File: src/rtl/uart_tx_feeder.sv
// uart_tx_feeder
//
// Byte buffer and launch controller that sits directly in front of the UART
// transmitter. System-side writes land in a small circular FIFO. The launch
// FSM hands the words to the transmitter one at a time and paces them from
// the transmitter's busy flag.
//
// Ports
//   clk            rising-edge clock
//   reset          asynchronous, active-low reset
//   wr_en/wr_data  push request and word
//   full/empty     FIFO occupancy flags (registered)
//   fill_count     FIFO occupancy, 0..FIFO_DEPTH (registered)
//   overflow       one-cycle pulse: a push was dropped because the FIFO was full
//   tx_busy        busy flag from the transmitter (already registered there)
//   tx_data_valid  one-cycle launch pulse to the transmitter
//   tx_p_data      launched word, held until the next launch
//   tx_timeout     one-cycle pulse: busy never rose after a launch
//
// Launch handshake: tx_data_valid is a single-cycle strobe. It is only
// raised from IDLE while tx_busy is sampled low. The transmitter
// acknowledges it by raising tx_busy for the length of the frame. If busy
// does not rise within BUSY_TIMEOUT cycles, the launched word is abandoned
// and not retried.

module uart_tx_feeder #(
    parameter int DATA_WIDTH   = 8,
    parameter int FIFO_DEPTH   = 8,
    parameter int BUSY_TIMEOUT = 8
) (
    input  logic                          clk,
    input  logic                          reset,
    input  logic                          wr_en,
    input  logic [DATA_WIDTH-1:0]         wr_data,
    output logic                          full,
    output logic                          empty,
    output logic [$clog2(FIFO_DEPTH):0]   fill_count,
    output logic                          overflow,
    input  logic                          tx_busy,
    output logic                          tx_data_valid,
    output logic [DATA_WIDTH-1:0]         tx_p_data,
    output logic                          tx_timeout
);

    localparam int PW = $clog2(FIFO_DEPTH);
    localparam int CW = PW + 1;
    localparam int TW = $clog2(BUSY_TIMEOUT);
    localparam logic [CW-1:0] DEPTH_C = CW'(FIFO_DEPTH);
    localparam logic [TW-1:0] TO_LAST = TW'(BUSY_TIMEOUT - 1);

    typedef enum logic [1:0] {
        IDLE      = 2'd0,
        WAIT_BUSY = 2'd1,
        WAIT_DONE = 2'd2
    } state_t;

    state_t                state;
    state_t                state_next;
    logic [DATA_WIDTH-1:0] mem [FIFO_DEPTH];
    logic [PW-1:0]         wr_ptr;
    logic [PW-1:0]         rd_ptr;
    logic [TW-1:0]         to_cnt;
    logic [TW-1:0]         to_cnt_next;
    logic                  pop;
    logic                  push;
    logic                  drop;
    logic                  timeout_hit;
    logic [CW-1:0]         count_next;

    // Launch FSM: next state, pop request and timeout counter.
    always_comb begin
        state_next  = state;
        pop         = 1'b0;
        timeout_hit = 1'b0;
        to_cnt_next = to_cnt;
        case (state)
            IDLE: begin
                // The empty flag is registered, so a word written into an
                // empty FIFO is launched one edge after it is stored.
                if (!empty && !tx_busy) begin
                    pop         = 1'b1;
                    to_cnt_next = '0;
                    state_next  = WAIT_BUSY;
                end
            end
            WAIT_BUSY: begin
                to_cnt_next = to_cnt + 1'b1;
                if (tx_busy) begin
                    state_next = WAIT_DONE;
                end else if (to_cnt == TO_LAST) begin
                    timeout_hit = 1'b1;
                    state_next  = IDLE;
                end
            end
            WAIT_DONE: begin
                if (!tx_busy) begin
                    state_next = IDLE;
                end
            end
            default: state_next = IDLE;
        endcase
    end

    // A full FIFO still accepts a push when the same edge pops the head.
    always_comb begin
        push       = wr_en && (!full || pop);
        drop       = wr_en && full && !pop;
        count_next = fill_count;
        case ({push, pop})
            2'b10:   count_next = fill_count + 1'b1;
            2'b01:   count_next = fill_count - 1'b1;
            default: count_next = fill_count;
        endcase
    end

    // Storage carries no reset; contents are don't-care after reset.
    always_ff @(posedge clk) begin
        if (push) begin
            mem[wr_ptr] <= wr_data;
        end
    end

    always_ff @(posedge clk or negedge reset) begin
        if (!reset) begin
            state         <= IDLE;
            to_cnt        <= '0;
            wr_ptr        <= '0;
            rd_ptr        <= '0;
            fill_count    <= '0;
            full          <= 1'b0;
            empty         <= 1'b1;
            overflow      <= 1'b0;
            tx_data_valid <= 1'b0;
            tx_p_data     <= '0;
            tx_timeout    <= 1'b0;
        end else begin
            state         <= state_next;
            to_cnt        <= to_cnt_next;
            fill_count    <= count_next;
            full          <= (count_next == DEPTH_C);
            empty         <= (count_next == '0);
            overflow      <= drop;
            tx_data_valid <= pop;
            tx_timeout    <= timeout_hit;
            if (push) begin
                wr_ptr <= wr_ptr + 1'b1;
            end
            if (pop) begin
                // When full, a simultaneous push targets this same slot; the
                // read here still sees the old head.
                tx_p_data <= mem[rd_ptr];
                rd_ptr    <= rd_ptr + 1'b1;
            end
        end
    end

endmodule

File: config.mk
export PLATFORM = asap7
export DESIGN_NAME = uart_tx_feeder
export DESIGN_NICKNAME = d
export VERILOG_FILES = /design/src/rtl/uart_tx_feeder.sv
export SDC_FILE = /design/constraint.sdc
export NUM_CORES = 1
export LEC_CHECK = 0
export BUFFER_PORTS_ARGS = -buffer_cell BUFx4_ASAP7_75t_R
export CORE_MARGIN = 0.75
export CORE_UTILIZATION = 53
export CORNER = TC
export CTS_CLUSTER_DIAMETER = 8
export DETAILED_ROUTE_END_ITERATION = 6
export PLACE_DENSITY = 0.7
export SYNTH_ARGS = -nofsm -noshare
export SYNTH_HDL_FRONTEND = slang
export SYNTH_SLANG_ARGS = --single-unit
File: constraint.sdc
# times in ps, capacitances in fF
create_clock -name clk -period 470 [get_ports clk]
set_input_delay 47 -clock clk [delete_from_list [all_inputs] [get_ports clk]]
set_output_delay 47 -clock clk [all_outputs]
set_load 10 [all_outputs]
Word-level counts from Yosys, hierarchy flattened
Memory sizes are Yosys's and may differ from the RTL's. A register that Yosys moved wholly into a read port is not among the register bits.
Cells that the tools add are included.
Word-level totals
  memory bits (writable): 64
  input bits: 12
  register bits after elaboration: 20
  memories kept: 1
  output and inout port bits: 17
Memory list
  mem: depth 8, bits a word 8, read ports 1, clocked after Yosys merged registers in 1, wr ports 1, RTL line 59  | logic [DATA_WIDTH-1:0] mem [FIFO_DEPTH];
Cells by class
  mux-type cells: 15
  reduce and logical (&&, ||, !) cells: 15
  eq/ne operators: 9
  add/subtract/negate cells: 5
Operator list (count)
  $add A3 B1 Y3 const B: 3
  $mux W2: 4
  $pmux W4 S2: 1
  $mux W1: 7
  $pmux W2 S3: 1
  $pmux W3 S2: 1
  $logic_not A1 Y1: 5
  $add A4 B1 Y4 const B: 1
  $eq A2 B1 Y1 const B: 2
  $eq A2 B2 Y1 const B: 2
  $eq A4 B4 Y1 const B: 1
  $logic_and A1 B1 Y1: 4
  $logic_not A4 Y1: 1
  $ne A2 B2 Y1 const B: 2
  $sub A4 B1 Y4 const B: 1
  $eq A3 B3 Y1 const B: 1
  $mux W3: 1
  $ne A3 B3 Y1 const B: 1
  $reduce_and A3 Y1: 1
  $logic_not A2 Y1: 1
  $reduce_and A2 Y1: 1
  $reduce_bool A2 Y1: 1
  $logic_or A1 B1 Y1: 1

Logic depth before layout (Yosys ltp)
Gate-level depths: netlist (run 1).
  depth after elaboration: 9
  depth in mapped cells: 10
  gate-level depth less buffers: 9

Worst setup path after synthesis (run 1)
OpenSTA, ideal clock, no wires.
  path type: reg2reg
  start: register state[0]
  end: register empty
  arrival time: 327.2 ps
  path slack: 122.2 ps
  period minus slack after synthesis: 347.8 ps
  setup time: 20.6 ps
  path buffers: 0
  cell stages (with the launch flop): 10
  cells stage by stage: DFFASRHQNx1 > AND2x2 > AND4x1 > INVx1 > FAx1 > OR2x2 > AND4x1 > AO21x1 > AOI211x1 > AND3x1
Between the ends
  word-level cells in the longest chain between the ends: 7
Ends and longest elaborated chain
  start, declared: RTL line 57  | state_t state;
  start signal, assigned: RTL line 137  | state <= state_next;
  $logic_not A2 Y1 *: RTL line 76  | case (state)
  $mux W1 *: RTL line 76
  $logic_or A1 B1 Y1: RTL line 106  | push = wr_en && (!full || pop);
  $logic_and A1 B1 Y1: RTL line 106
  $eq A2 B1 Y1 / $eq A2 B2 Y1 (equally long branches): RTL line 109  | case ({push, pop})
  $pmux W4 S2 *: RTL line 109
  $logic_not A4 Y1 *: RTL line 141  | empty <= (count_next == '0);
  end signal, assigned: RTL line 141
  end, declared: RTL line 36  | output logic empty,
Mark *: on every way between the ends. The rest lies on a longest branch, timed or not.
A chain may end at the register's enable or synchronous reset.

Worst setup path in the final report (run 1)
  start: register state[1]
  end: register full
Between the ends
  word-level cells in the longest chain between the ends: 7
Ends and longest elaborated chain
  $logic_not A2 Y1 *: RTL line 76
  $mux W1 *: RTL line 76
  $logic_or A1 B1 Y1: RTL line 106
  $logic_and A1 B1 Y1: RTL line 106
  $eq A2 B1 Y1 / $eq A2 B2 Y1 (equally long branches): RTL line 109
  $pmux W4 S2 *: RTL line 109
  $eq A4 B4 Y1 *: RTL line 140  | full <= (count_next == DEPTH_C);
  end signal, assigned: RTL line 140
  end, declared: RTL line 35  | output logic full,
Marks and branches as above.

==> results of run 1 <==
[layout by cell type, fill, tap and decap left out, types with 2 or more instances in the layout]
cell / netlist / routed
NAND2x1: 99 / 99
INVx1: 66 / 67
OA21x2: 67 / 67
DFFHQNx1: 64 / 64
BUFx4: 0 / 37
OA211x2: 33 / 33
DFFASRHQNx1: 28 / 28
TIEHIx1: 1 / 28
OR3x1: 22 / 22
AND3x1: 15 / 15
AO21x1: 12 / 12
XNOR2x2: 7 / 7
OR5x1: 6 / 6
AND2x2: 5 / 5
BUFx3: 4 / 5
NOR2x1: 4 / 4
BUFx2: 13 / 3
AND4x1: 2 / 2
OA31x2: 2 / 2
OR2x2: 2 / 2
OAI21x1: 2 / 2
OAI22x1: 2 / 2
OR4x1: 2 / 2
BUFx10: 0 / 2
BUFx4f: 0 / 2
[registers in the layout (all words and copies together) (netlist names)]
| signal | count |
|---|---|
| fill_count | 4 |
| tx_data_valid | 1 |
| to_cnt | 3 |
| state | 2 |
| rd_ptr | 3 |
| tx_p_data | 8 |
| empty | 1 |
| mem | 64 |
| full | 1 |
| wr_ptr | 3 |
| overflow | 1 |
| tx_timeout | 1 |
[metal layers]
layer / GRT usage [%] / up-vias / share of wire, %
M7: 0 / - / 0
M6: 0 / 0 / 0
M5: 2.07 / 0 / 1.3
M4: 2.07 / 21 / 6.6
M3: 18.1 / 168 / 51
M2: 21.0 / 2281 / 41
M1: - / 1634 / -
[cell type report]
| cell class | instances | area, um2 |
|---|---|---|
| Tap cell | 80 | 2.33 |
| Sequential cell | 92 | 29.3 |
| Clock buffer | 15 | 1.71 |
| Inverter | 68 | 3.05 |
| Clock inverter | 1 | 0.0437 |
| Fill cell | 638 | 49.4 |
| Timing Repair Buffer | 35 | 3.51 |
| Tie cell | 28 | 1.22 |
| Multi-Input combinational cell | 290 | 29.0 |
[kinds of logic (layout without fill, tap and decap cells)]
| group | after synthesis | count (layout) | synth area share [%] |
|---|---|---|---|
| AND/OR/NAND/NOR | 159 | 159 | 21.8 |
| buffers and inverters | 99 | 119 | 10.7 |
| flip-flops | 92 | 92 | 44.8 |
| AO/OA/AOI/OAI | 123 | 123 | 20.6 |
| XOR/XNOR | 7 | 7 | 1.72 |
| adder cells (fa/ha/maj) | 1 | 1 | 0.312 |
| other | 1 | 28 | 0.0669 |
[metrics by stage]
stage / util, % / instance area, um2
2_1_floorplan: - / 66.5
3_3_place_gp: 57.2 / 68.4
3_5_place_dp: 57.2 / 68.4
4_1_cts: 58.7 / 70.2
5_1_grt: 58.7 / 70.2
6_report: 58.7 / 70.2
[timing repair]
item                                   CTS  global route
hold buffers                             1             0
gates resized for setup                  0             0
endpoints found under the hold margin   27             0
[path summary, 6_finish.rpt]
check	startpoint	endpoint	slack (ps)	cells after the start
max	state[1]	full	96	9
min in group clk	tx_busy	tx_timeout	12	3
max reg2reg	state[1]	full	96	9
min reg2reg	mem[7][6]	mem[7][6]	65	2
min	reset	tx_timeout	5	2
max in group asynchronous	reset	empty	422	2
[where the power goes]
part	total [uW]	switching [uW]	leakage [uW]	internal, uW
clock	138	73.5	0.00212	64.5
combinational	612	296	0.0301	315
sequential	513	101	0.0192	412
total	1260	470	0.0514	792
[critical path: stages, from the launching register on]
cell and delay [ps]:
DFFASRHQNx1 89, AND2x2 34, AND4x1 42, INVx1 18, FAx1 55, OR2x2 33
AND4x1 19, AO21x1 23, AOI211x1 18, AND3x1 27
==> run summary, run 1 <==
Status: completed
Synth top area cells: DFFHQNx1, DFFASRHQNx1, NAND2x1
Vias in the first global route: 3686
Yosys warns: 1
Pins Over Slew Limit: 0
Layout Cells excl Fill: 609
I/O pin count: 29
Clock sinks: 92
Die area: 159 um2
Die width: 12.6 um
Post-synthesis instance area: 65.3 um2
Share of cells above drive strength 1: 32.1%
Post-DP HPWL: 729 um
Final nets: 537
RSZ-0062 raised after global routing: no
LEAKAGE: 0.0514 uW
DRC Markers: 0
CTS tree: done
Worst Path Arrival: 422 ps
1st-pass router iterations: 4
Core ar.: 120 um2
Pwr Density: 18000 nW/um2
Synth area leader: DFFHQNx1
Post-CTS setup buffers: 0
CTS clock-pin slew for the worst setup and hold paths: 27 ps
Cells after Synth: 482
Routed M3 length: 573 um
Initial core utilization: 54.6%
Main flop type after synthesis: DFFHQNx1
CTS buffer count: 9
Routed WL: 1120 um
Largest net degree at the start of global routing: 29
PnR Total Power: 1260 uW
Layout Skew: 5.13 ps
Final ANT Viol Nets: 0
Site row count: 40
Vias per cell: 6.74
Place WS: 88.7 ps
H-tree depth: 3
Setup ws final: 96.2 ps
Die height: 12.6 um
Slew of the pin with the lowest slew margin: 166 ps
Crit share post-route: 79.5%
GRT Overall Usage: 8.85%
Clock Root Buffer: BUFx4
Detailed-route via count: 4104
Buffers on Ports: 28
Post-synth ARST share: 30.4%
Yosys top cell area share: 28.6%
Crit path time final: 374 ps
VDD IR-drop max: 8.93 mV
Critical path launch point type: register
Max_cap viols: 0
M2 Routed Length: 460 um
Type of the worst setup path: reg -> reg
#FFs+latches synth: 92
Clock buffer depth: 2
Final hold violation count: 0
Routed len/inst: 1.85 um
Synthesis-to-layout area growth: 7.43%
Mean area per synthesized cell: 0.136 um2
M4 wire length: 74 um
Most numerous cell in the Yosys netlist: NAND2x1
Max-slew headroom: 48.1%
# diodes: 0
Placer Congestion: 0.534
Setup TNS: 0 ps
Remaining global-route overflow: 0
Worst-path fanout max: 7
Finish-stage setup viols: 0
Crit end category: register
Critical path required time: 518 ps
Post-Place Cells: 592
First-pass GRT wire length: 1820 um
Worst hold path class: in -> async
Fmax: 2680 MHz
Sequential-to-total area share from yosys stat: 44.8%
WHS: 4.73 ps
Number of library cell types mapped by synthesis: 34
Initial DRC count: 117
Worst skew pair latency: 65 ps
Most frequent cells after synthesis: NAND2x1, OA21x2, INVx1
Note: power is estimated with default switching activity, not from simulation.
==> inputs of run 2 (changes only) <==
clock period = 350 ps   (was 470 ps; I/O delays follow)
==> run 2 against run 1 <==
Wire length increased by 1.1%. Critical endpoint unchanged. Non-clock buffer count increased by 15. Clock-buffer cell count decreased by 1.
==> run summary, run 2 (same netlist as run 1, synthesis figures left out) <==
Status: completed
Buffers on Ports: 28 (unchanged)
Finished Cell Area: 71.7 um2 (+2.2%)
Critical path cell sequence: AND2x2 -> AND4x1 -> INVx1 -> FAx1 -> OR2x2 -> AND4x1 -> AO21x1 -> AOI211x1 -> AND3x1
Die height: 12.6 um (unchanged)
Largest register FFs: 64 (unchanged)
Worst hold path class: in -> reg
Proportion of power drawn by combinational gates: 49.1% (+0.7 points)
Critical Path Max Stage Delay: 62 ps (-27 ps)
Die width: 12.6 um (unchanged)
Crit end category: register
Clock Root Buffer: BUFx4
Crit path time final: 330 ps (-43.8 ps)
GRT Overall Usage: 9.15% (+0.30 points)
Core ar.: 120 um2 (unchanged)
Buf+Inv Stages, Crit Path: 1 (unchanged)
Finish-stage setup viols: 0 (unchanged)
Synthesis-to-layout area growth: 9.82%
Crit-path leading delay family: simple AND/OR/NAND/NOR gates
Commonest non-fill, non-tap cells in the layout: NAND2x1, OA21x2, INVx1
Pins Over Slew Limit: 0 (unchanged)
Setup ws final: 20.0 ps (-76.2 ps)
H-tree depth: 3 (unchanged)
Initial core utilization: 54.6% (unchanged)
Slew of the pin with the lowest slew margin: 138 ps (-28.0 ps)
CTS tree: done
Fill cells: 639 (+0.16%)
Crit share post-route: 94.3% (+15 points)
Clock power share: 11.9% (+1.0 points)
Post-Place Cells: 601 (+1.5%)
RSZ-0062 raised after global routing: no
Die area: 159 um2 (unchanged)
Sequential group share of total power: 39.0% (-1.6 points)
I/O pin count: 29 (unchanged)
Final hold violation count: 0 (unchanged)
1st-pass router iterations: 2 (-2)
Final nets: 552 (+2.8%)
Reg2Reg Launch Point: state[0]
Setup TNS: 0 ps (unchanged)
Vias in the first global route: 3955 (+7.3%)
Initial DRC count: 81 (-31%)
Vias per cell: 6.69 (-0.74%)
Detailed-route via count: 4174 (+1.7%)
R2r setup slk: 20 ps (-76 ps)
Largest net degree at the start of global routing: 68 (+130%)
First-pass GRT wire length: 1890 um (+4.2%)
CTS clock-pin slew for the worst setup and hold paths: 27 ps (about the same)
Hold Path Sink: mem[3][3]
Share of cells above drive strength 1: 34.2% (+2.1 points)
Site row count: 40 (unchanged)
Reg with most FFs: mem
Switching pwr: 639 uW (+36%)
Min-delay src: wr_data[3]
Max-slew headroom: 56.9% (+8.8 points)
Clock buffer depth: 2 (unchanged)
Terminus of the critical flop-to-flop path: full
Worst skew pair latency: 65 ps (about the same)
Post-DP HPWL: 727 um (-0.25%)
Worst R2R Path Depth: 9 (unchanged)
Place WS: 12.4 ps (-76.4 ps)
Hold Path Depth: 2
Sw frac: 37.1% (-0.19 points)
Worst Path Arrival: 378 ps (-44 ps)
Remaining global-route overflow: 0 (unchanged)
Max_cap viols: 0 (unchanged)
LEAKAGE: 0.0543 uW (+5.5%)
Largest registers: mem (64), tx_p_data (8), fill_count (4)
Final ANT Viol Nets: 0 (unchanged)
Type of the worst setup path: reg -> reg
Most frequent CP cell: AND4x1
Fmax: 3030 MHz (+13%)
Pwr Density: 24100 nW/um2 (+34%)
Clock sinks: 92 (unchanged)
P_int: 1090 uW (+37%)
Most common cell after layout, fill and taps aside: NAND2x1
Layout Cells excl Fill: 624 (+2.5%)
Layout Skew: 4.28 ps (-0.850 ps)
# resized after CTS: 0 (unchanged)
# diodes: 0 (unchanged)
Critical path required time: 398 ps (-120 ps)
Routed WL: 1140 um (+1.1%)
VDD IR-drop max: 12.2 mV (+37%)
DRC Markers: 0 (unchanged)
CTS buffer count: 9 (unchanged)
Worst-path fanout max: 4 (-3)
Slowest CP cell: DFFASRHQNx1
Cell Area, Placed: 69.2 um2 (+1.2%)
Critical path launch point type: register
Placer Congestion: 0.552 (+3.3%)
Routed len/inst: 1.82 um (-1.4%)
Final Util: 60.0% (+1.3 points)
run 2: cell count changes in the layout (fill, tap and decap cells not counted), sizes merged:
cell,change
BUF,+14
INV,+1
run 2: worst max-delay path by stage:
stage	start	endpoint	slack (ps)	depth (start not counted)
3_3_place_gp	tx_busy	empty	20	10
5_1_grt	state[0]	full	8	9
4_1_cts	state[0]	full	12	9
3_5_place_dp	tx_busy	empty	12	10
6_report	state[0]	full	20	9
2_1_floorplan	state[0]	empty	2	9
run 2: per-layer routing:
layer	vias to the layer above	track usage, %	routed length (um)
M1	1664	-	-
M7	-	0	0
M2	2294	21.0	456
M4	30	1.73	74
M5	0	2.76	25
M3	186	19.2	580
M6	0	0	0
run 2: cell type report:
type	instances	area, um2	area share (%)
clock buffers	14	1.87	2.60
clock inverters	2	0.146	0.203
inverters	68	3.05	4.25
multi-input cells	290	29.0	40.5
flip-flops and latches	92	29.3	40.8
well taps	80	2.33	3.25
tie cells	28	1.22	1.71
repair buffers	50	4.81	6.71
run 2: power by group through the flow:
| stage | clock network, uW | registers [uW] | logic, uW |
|---|---|---|---|
| floorplan | 0 | 676 | 763 |
| global placement | 0 | 685 | 837 |
| detailed placement | 0 | 687 | 843 |
| CTS | 207 | 674 | 848 |
| global route | 216 | 684 | 888 |
| finish | 206 | 673 | 847 |
run 2: repair_timing:
| item | 4_1_cts | 5_1_grt |
|---|---|---|
| endpoints found under the hold margin | 31 | 0 |
| hold buffers | 6 | 0 |
| setup buffers | 0 | 1 |
| endpoints found under the setup margin | 0 | 2 |
run 2: per-stage QoR:
stage | hold slack (ps) | power (uW)
2_1_floorplan | 8.33 | 1440
6_report | 3.84 | 1730
5_1_grt | 0.0367 | 1790
3_3_place_gp | 50.1 | 1520
4_1_cts | 2.68 | 1730
3_5_place_dp | 50.4 | 1530
run 2: worst register-to-register path, stage delays in order, from the launching register on:
cell	delay, ps
DFFASRHQNx1	62
AND2x2	28
AND4x1	36
INVx1	14
FAx1	52
OR2x2	33
AND4x1	19
AO21x1	23
AOI211x1	20
AND3x1	27
==> inputs of run 3 (changes only) <==
clock period = 404 ps   (was 350 ps; I/O delays follow)
==> run 3 against run 2 <==
Combinational power decreased by 14%. Final cell count decreased by 1.3%. Via count about the same. Largest power group unchanged. Register-to-register slack improved by 47 ps. Critical endpoint is now empty. Wire length decreased by 0.70%.
==> run summary, run 3 (same netlist as run 1, synthesis figures left out) <==
Status: completed
Remaining global-route overflow: 0 (unchanged)
VDD IR-drop max: 13.0 mV (+6.3%)
Final Util: 59.2% (-0.78 points)
Share of cells above drive strength 1: 33.2% (-0.98 points)
Final ANT Viol Nets: 0 (unchanged)
DRC Markers: 0 (unchanged)
Routed WL: 1130 um (-0.70%)
Most frequent CP cell: AND4x1
M2 Routed Length: 437 um (-4.2%)
Clock sinks: 92 (unchanged)
Initial DRC count: 107 (+32%)
First-pass GRT wire length: 1790 um (-5.7%)
CTS clock-pin slew for the worst setup and hold paths: 28 ps (about the same)
Final hold violation count: 0 (unchanged)
Most common cell after layout, fill and taps aside: NAND2x1
Die area: 159 um2 (unchanged)
Pwr Density: 20800 nW/um2 (-13%)
Worst-path fanout max: 4 (unchanged)
Critical path required time: 453 ps (+54 ps)
Largest register FFs: 64 (unchanged)
Crit share post-route: 83.4% (-11 points)
Final nets: 544 (-1.4%)
Crit end category: register
Max-slew headroom: 47.7% (-9.2 points)
Layout Skew: 4.90 ps (+0.616 ps)
Fill cells: 636 (-0.47%)
Slew of the pin with the lowest slew margin: 167 ps (+29.5 ps)
CTS buffer count: 9 (unchanged)
Routed M3 length: 574 um (-1.0%)
Placer Congestion: 0.545 (-1.2%)
Core ar.: 120 um2 (unchanged)
CTS tree: done
Site row count: 40 (unchanged)
Cell Area, Placed: 68.6 um2 (-0.84%)
Slowest CP cell: DFFASRHQNx1
Critical path launch point type: register
Initial core utilization: 54.6% (unchanged)
Routed len/inst: 1.83 um (+0.59%)
Layout Cells excl Fill: 616 (-1.3%)
GRT Overall Usage: 8.76% (-0.39 points)
Synthesis-to-layout area growth: 8.39%
Critical path cell sequence: AND2x2 -> AND4x1 -> INVx1 -> FAx1 -> OR2x2 -> AND4x1 -> AO21x1 -> AOI211x1 -> AND3x1
Max_cap viols: 0 (unchanged)
Reg with most FFs: mem
I/O pin count: 29 (unchanged)
Largest net degree at the start of global routing: 68 (unchanged)
Crit-path leading delay family: simple AND/OR/NAND/NOR gates
Clock buffer depth: 2 (unchanged)
Type of the worst setup path: reg -> reg
Finish-stage setup viols: 0 (unchanged)
Setup TNS: 0 ps (unchanged)
Die width: 12.6 um (unchanged)
Fmax: 2970 MHz (-2.0%)
Vias in the first global route: 3664 (-7.4%)
Vias per cell: 6.78 (+1.3%)
Post-DP HPWL: 713 um (-1.9%)
Crit path time final: 337 ps (+6.84 ps)
# resized after CTS: 0 (unchanged)
Clock Root Buffer: BUFx4
Finished Cell Area: 70.8 um2 (-1.3%)
Largest registers: mem (64), tx_p_data (8), fill_count (4)
# diodes: 0 (unchanged)
Post-Place Cells: 595 (-1.0%)
Commonest non-fill, non-tap cells in the layout: NAND2x1, OA21x2, INVx1
Critical Path Max Stage Delay: 63 ps (about the same)
Worst Path Arrival: 386 ps (+7 ps)
Buffers on Ports: 28 (unchanged)
RSZ-0062 raised after global routing: no
LEAKAGE: 0.0525 uW (-3.3%)
Worst skew pair latency: 66 ps (about the same)
Die height: 12.6 um (unchanged)
Buf+Inv Stages, Crit Path: 1 (unchanged)
Worst hold path class: in -> reg
Detailed-route via count: 4176 (+0.048%)
H-tree depth: 3 (unchanged)
Sequential cell area: 29.3 um2 (unchanged)
M4 wire length: 95 um (+28%)
Pins Over Slew Limit: 0 (unchanged)
Area occupied by multi-input gates: 29.0 um2 (unchanged)
1st-pass router iterations: 4 (+2)
run 3: power by group:
group          switching [uW]  total (uW)  internal, uW
sequential                103         583           479
clock                    89.8         166          76.6
combinational             358         726           367
run 3: area by class of cell:
| class | count | area share [%] |
|---|---|---|
| Sequential cell | 92 | 41.3 |
| Multi-Input combinational cell | 290 | 41.0 |
| Timing Repair Buffer | 42 | 5.74 |
| Inverter | 68 | 4.30 |
| Tap cell | 80 | 3.29 |
| Clock buffer | 13 | 2.26 |
| Tie cell | 28 | 1.73 |
| Clock inverter | 3 | 0.309 |
run 3: per-stage QoR:
stage	hold WS, ps	power, uW	setup WS [ps]
after floorplan	13.7	1250	56.2
after global placement	56.5	1310	71.9
after detailed placement	56.6	1320	63.5
after CTS	0.631	1480	67.8
after global routing	3.51	1530	55.6
final	6.31	1470	67.2
run 3: routing by layer:
metal / part of all wire, % / vias up / GRT usage (%)
M1: - / 1648 / -
M2: 39 / 2277 / 20.3
M3: 51 / 223 / 18.2
M4: 8.4 / 28 / 1.58
M5: 1.8 / 0 / 2.60
M6: 0 / 0 / 0
M7: 0 / - / 0
run 3: timing repair:
| action | CTS | global route |
|---|---|---|
| endpoints found under the hold margin | 28 | 7 |
| hold buffers | 3 | 2 |
| setup buffers | 0 | 0 |
run 3: worst paths after layout:
| path | startpoint | endpoint | slack, ps | depth (start not counted) |
|---|---|---|---|---|
| max in group asynchronous | reset | rd_ptr[1] | 311 | 5 |
| worst min register to register | to_cnt[2] | to_cnt[2] | 64 | 1 |
| worst max register to register | state[0] | empty | 67 | 9 |
| worst max-delay path | state[0] | empty | 67 | 9 |
| min in group asynchronous | reset | state[0] | 17 | 4 |
| worst min-delay path | wr_en | overflow | 6 | 2 |
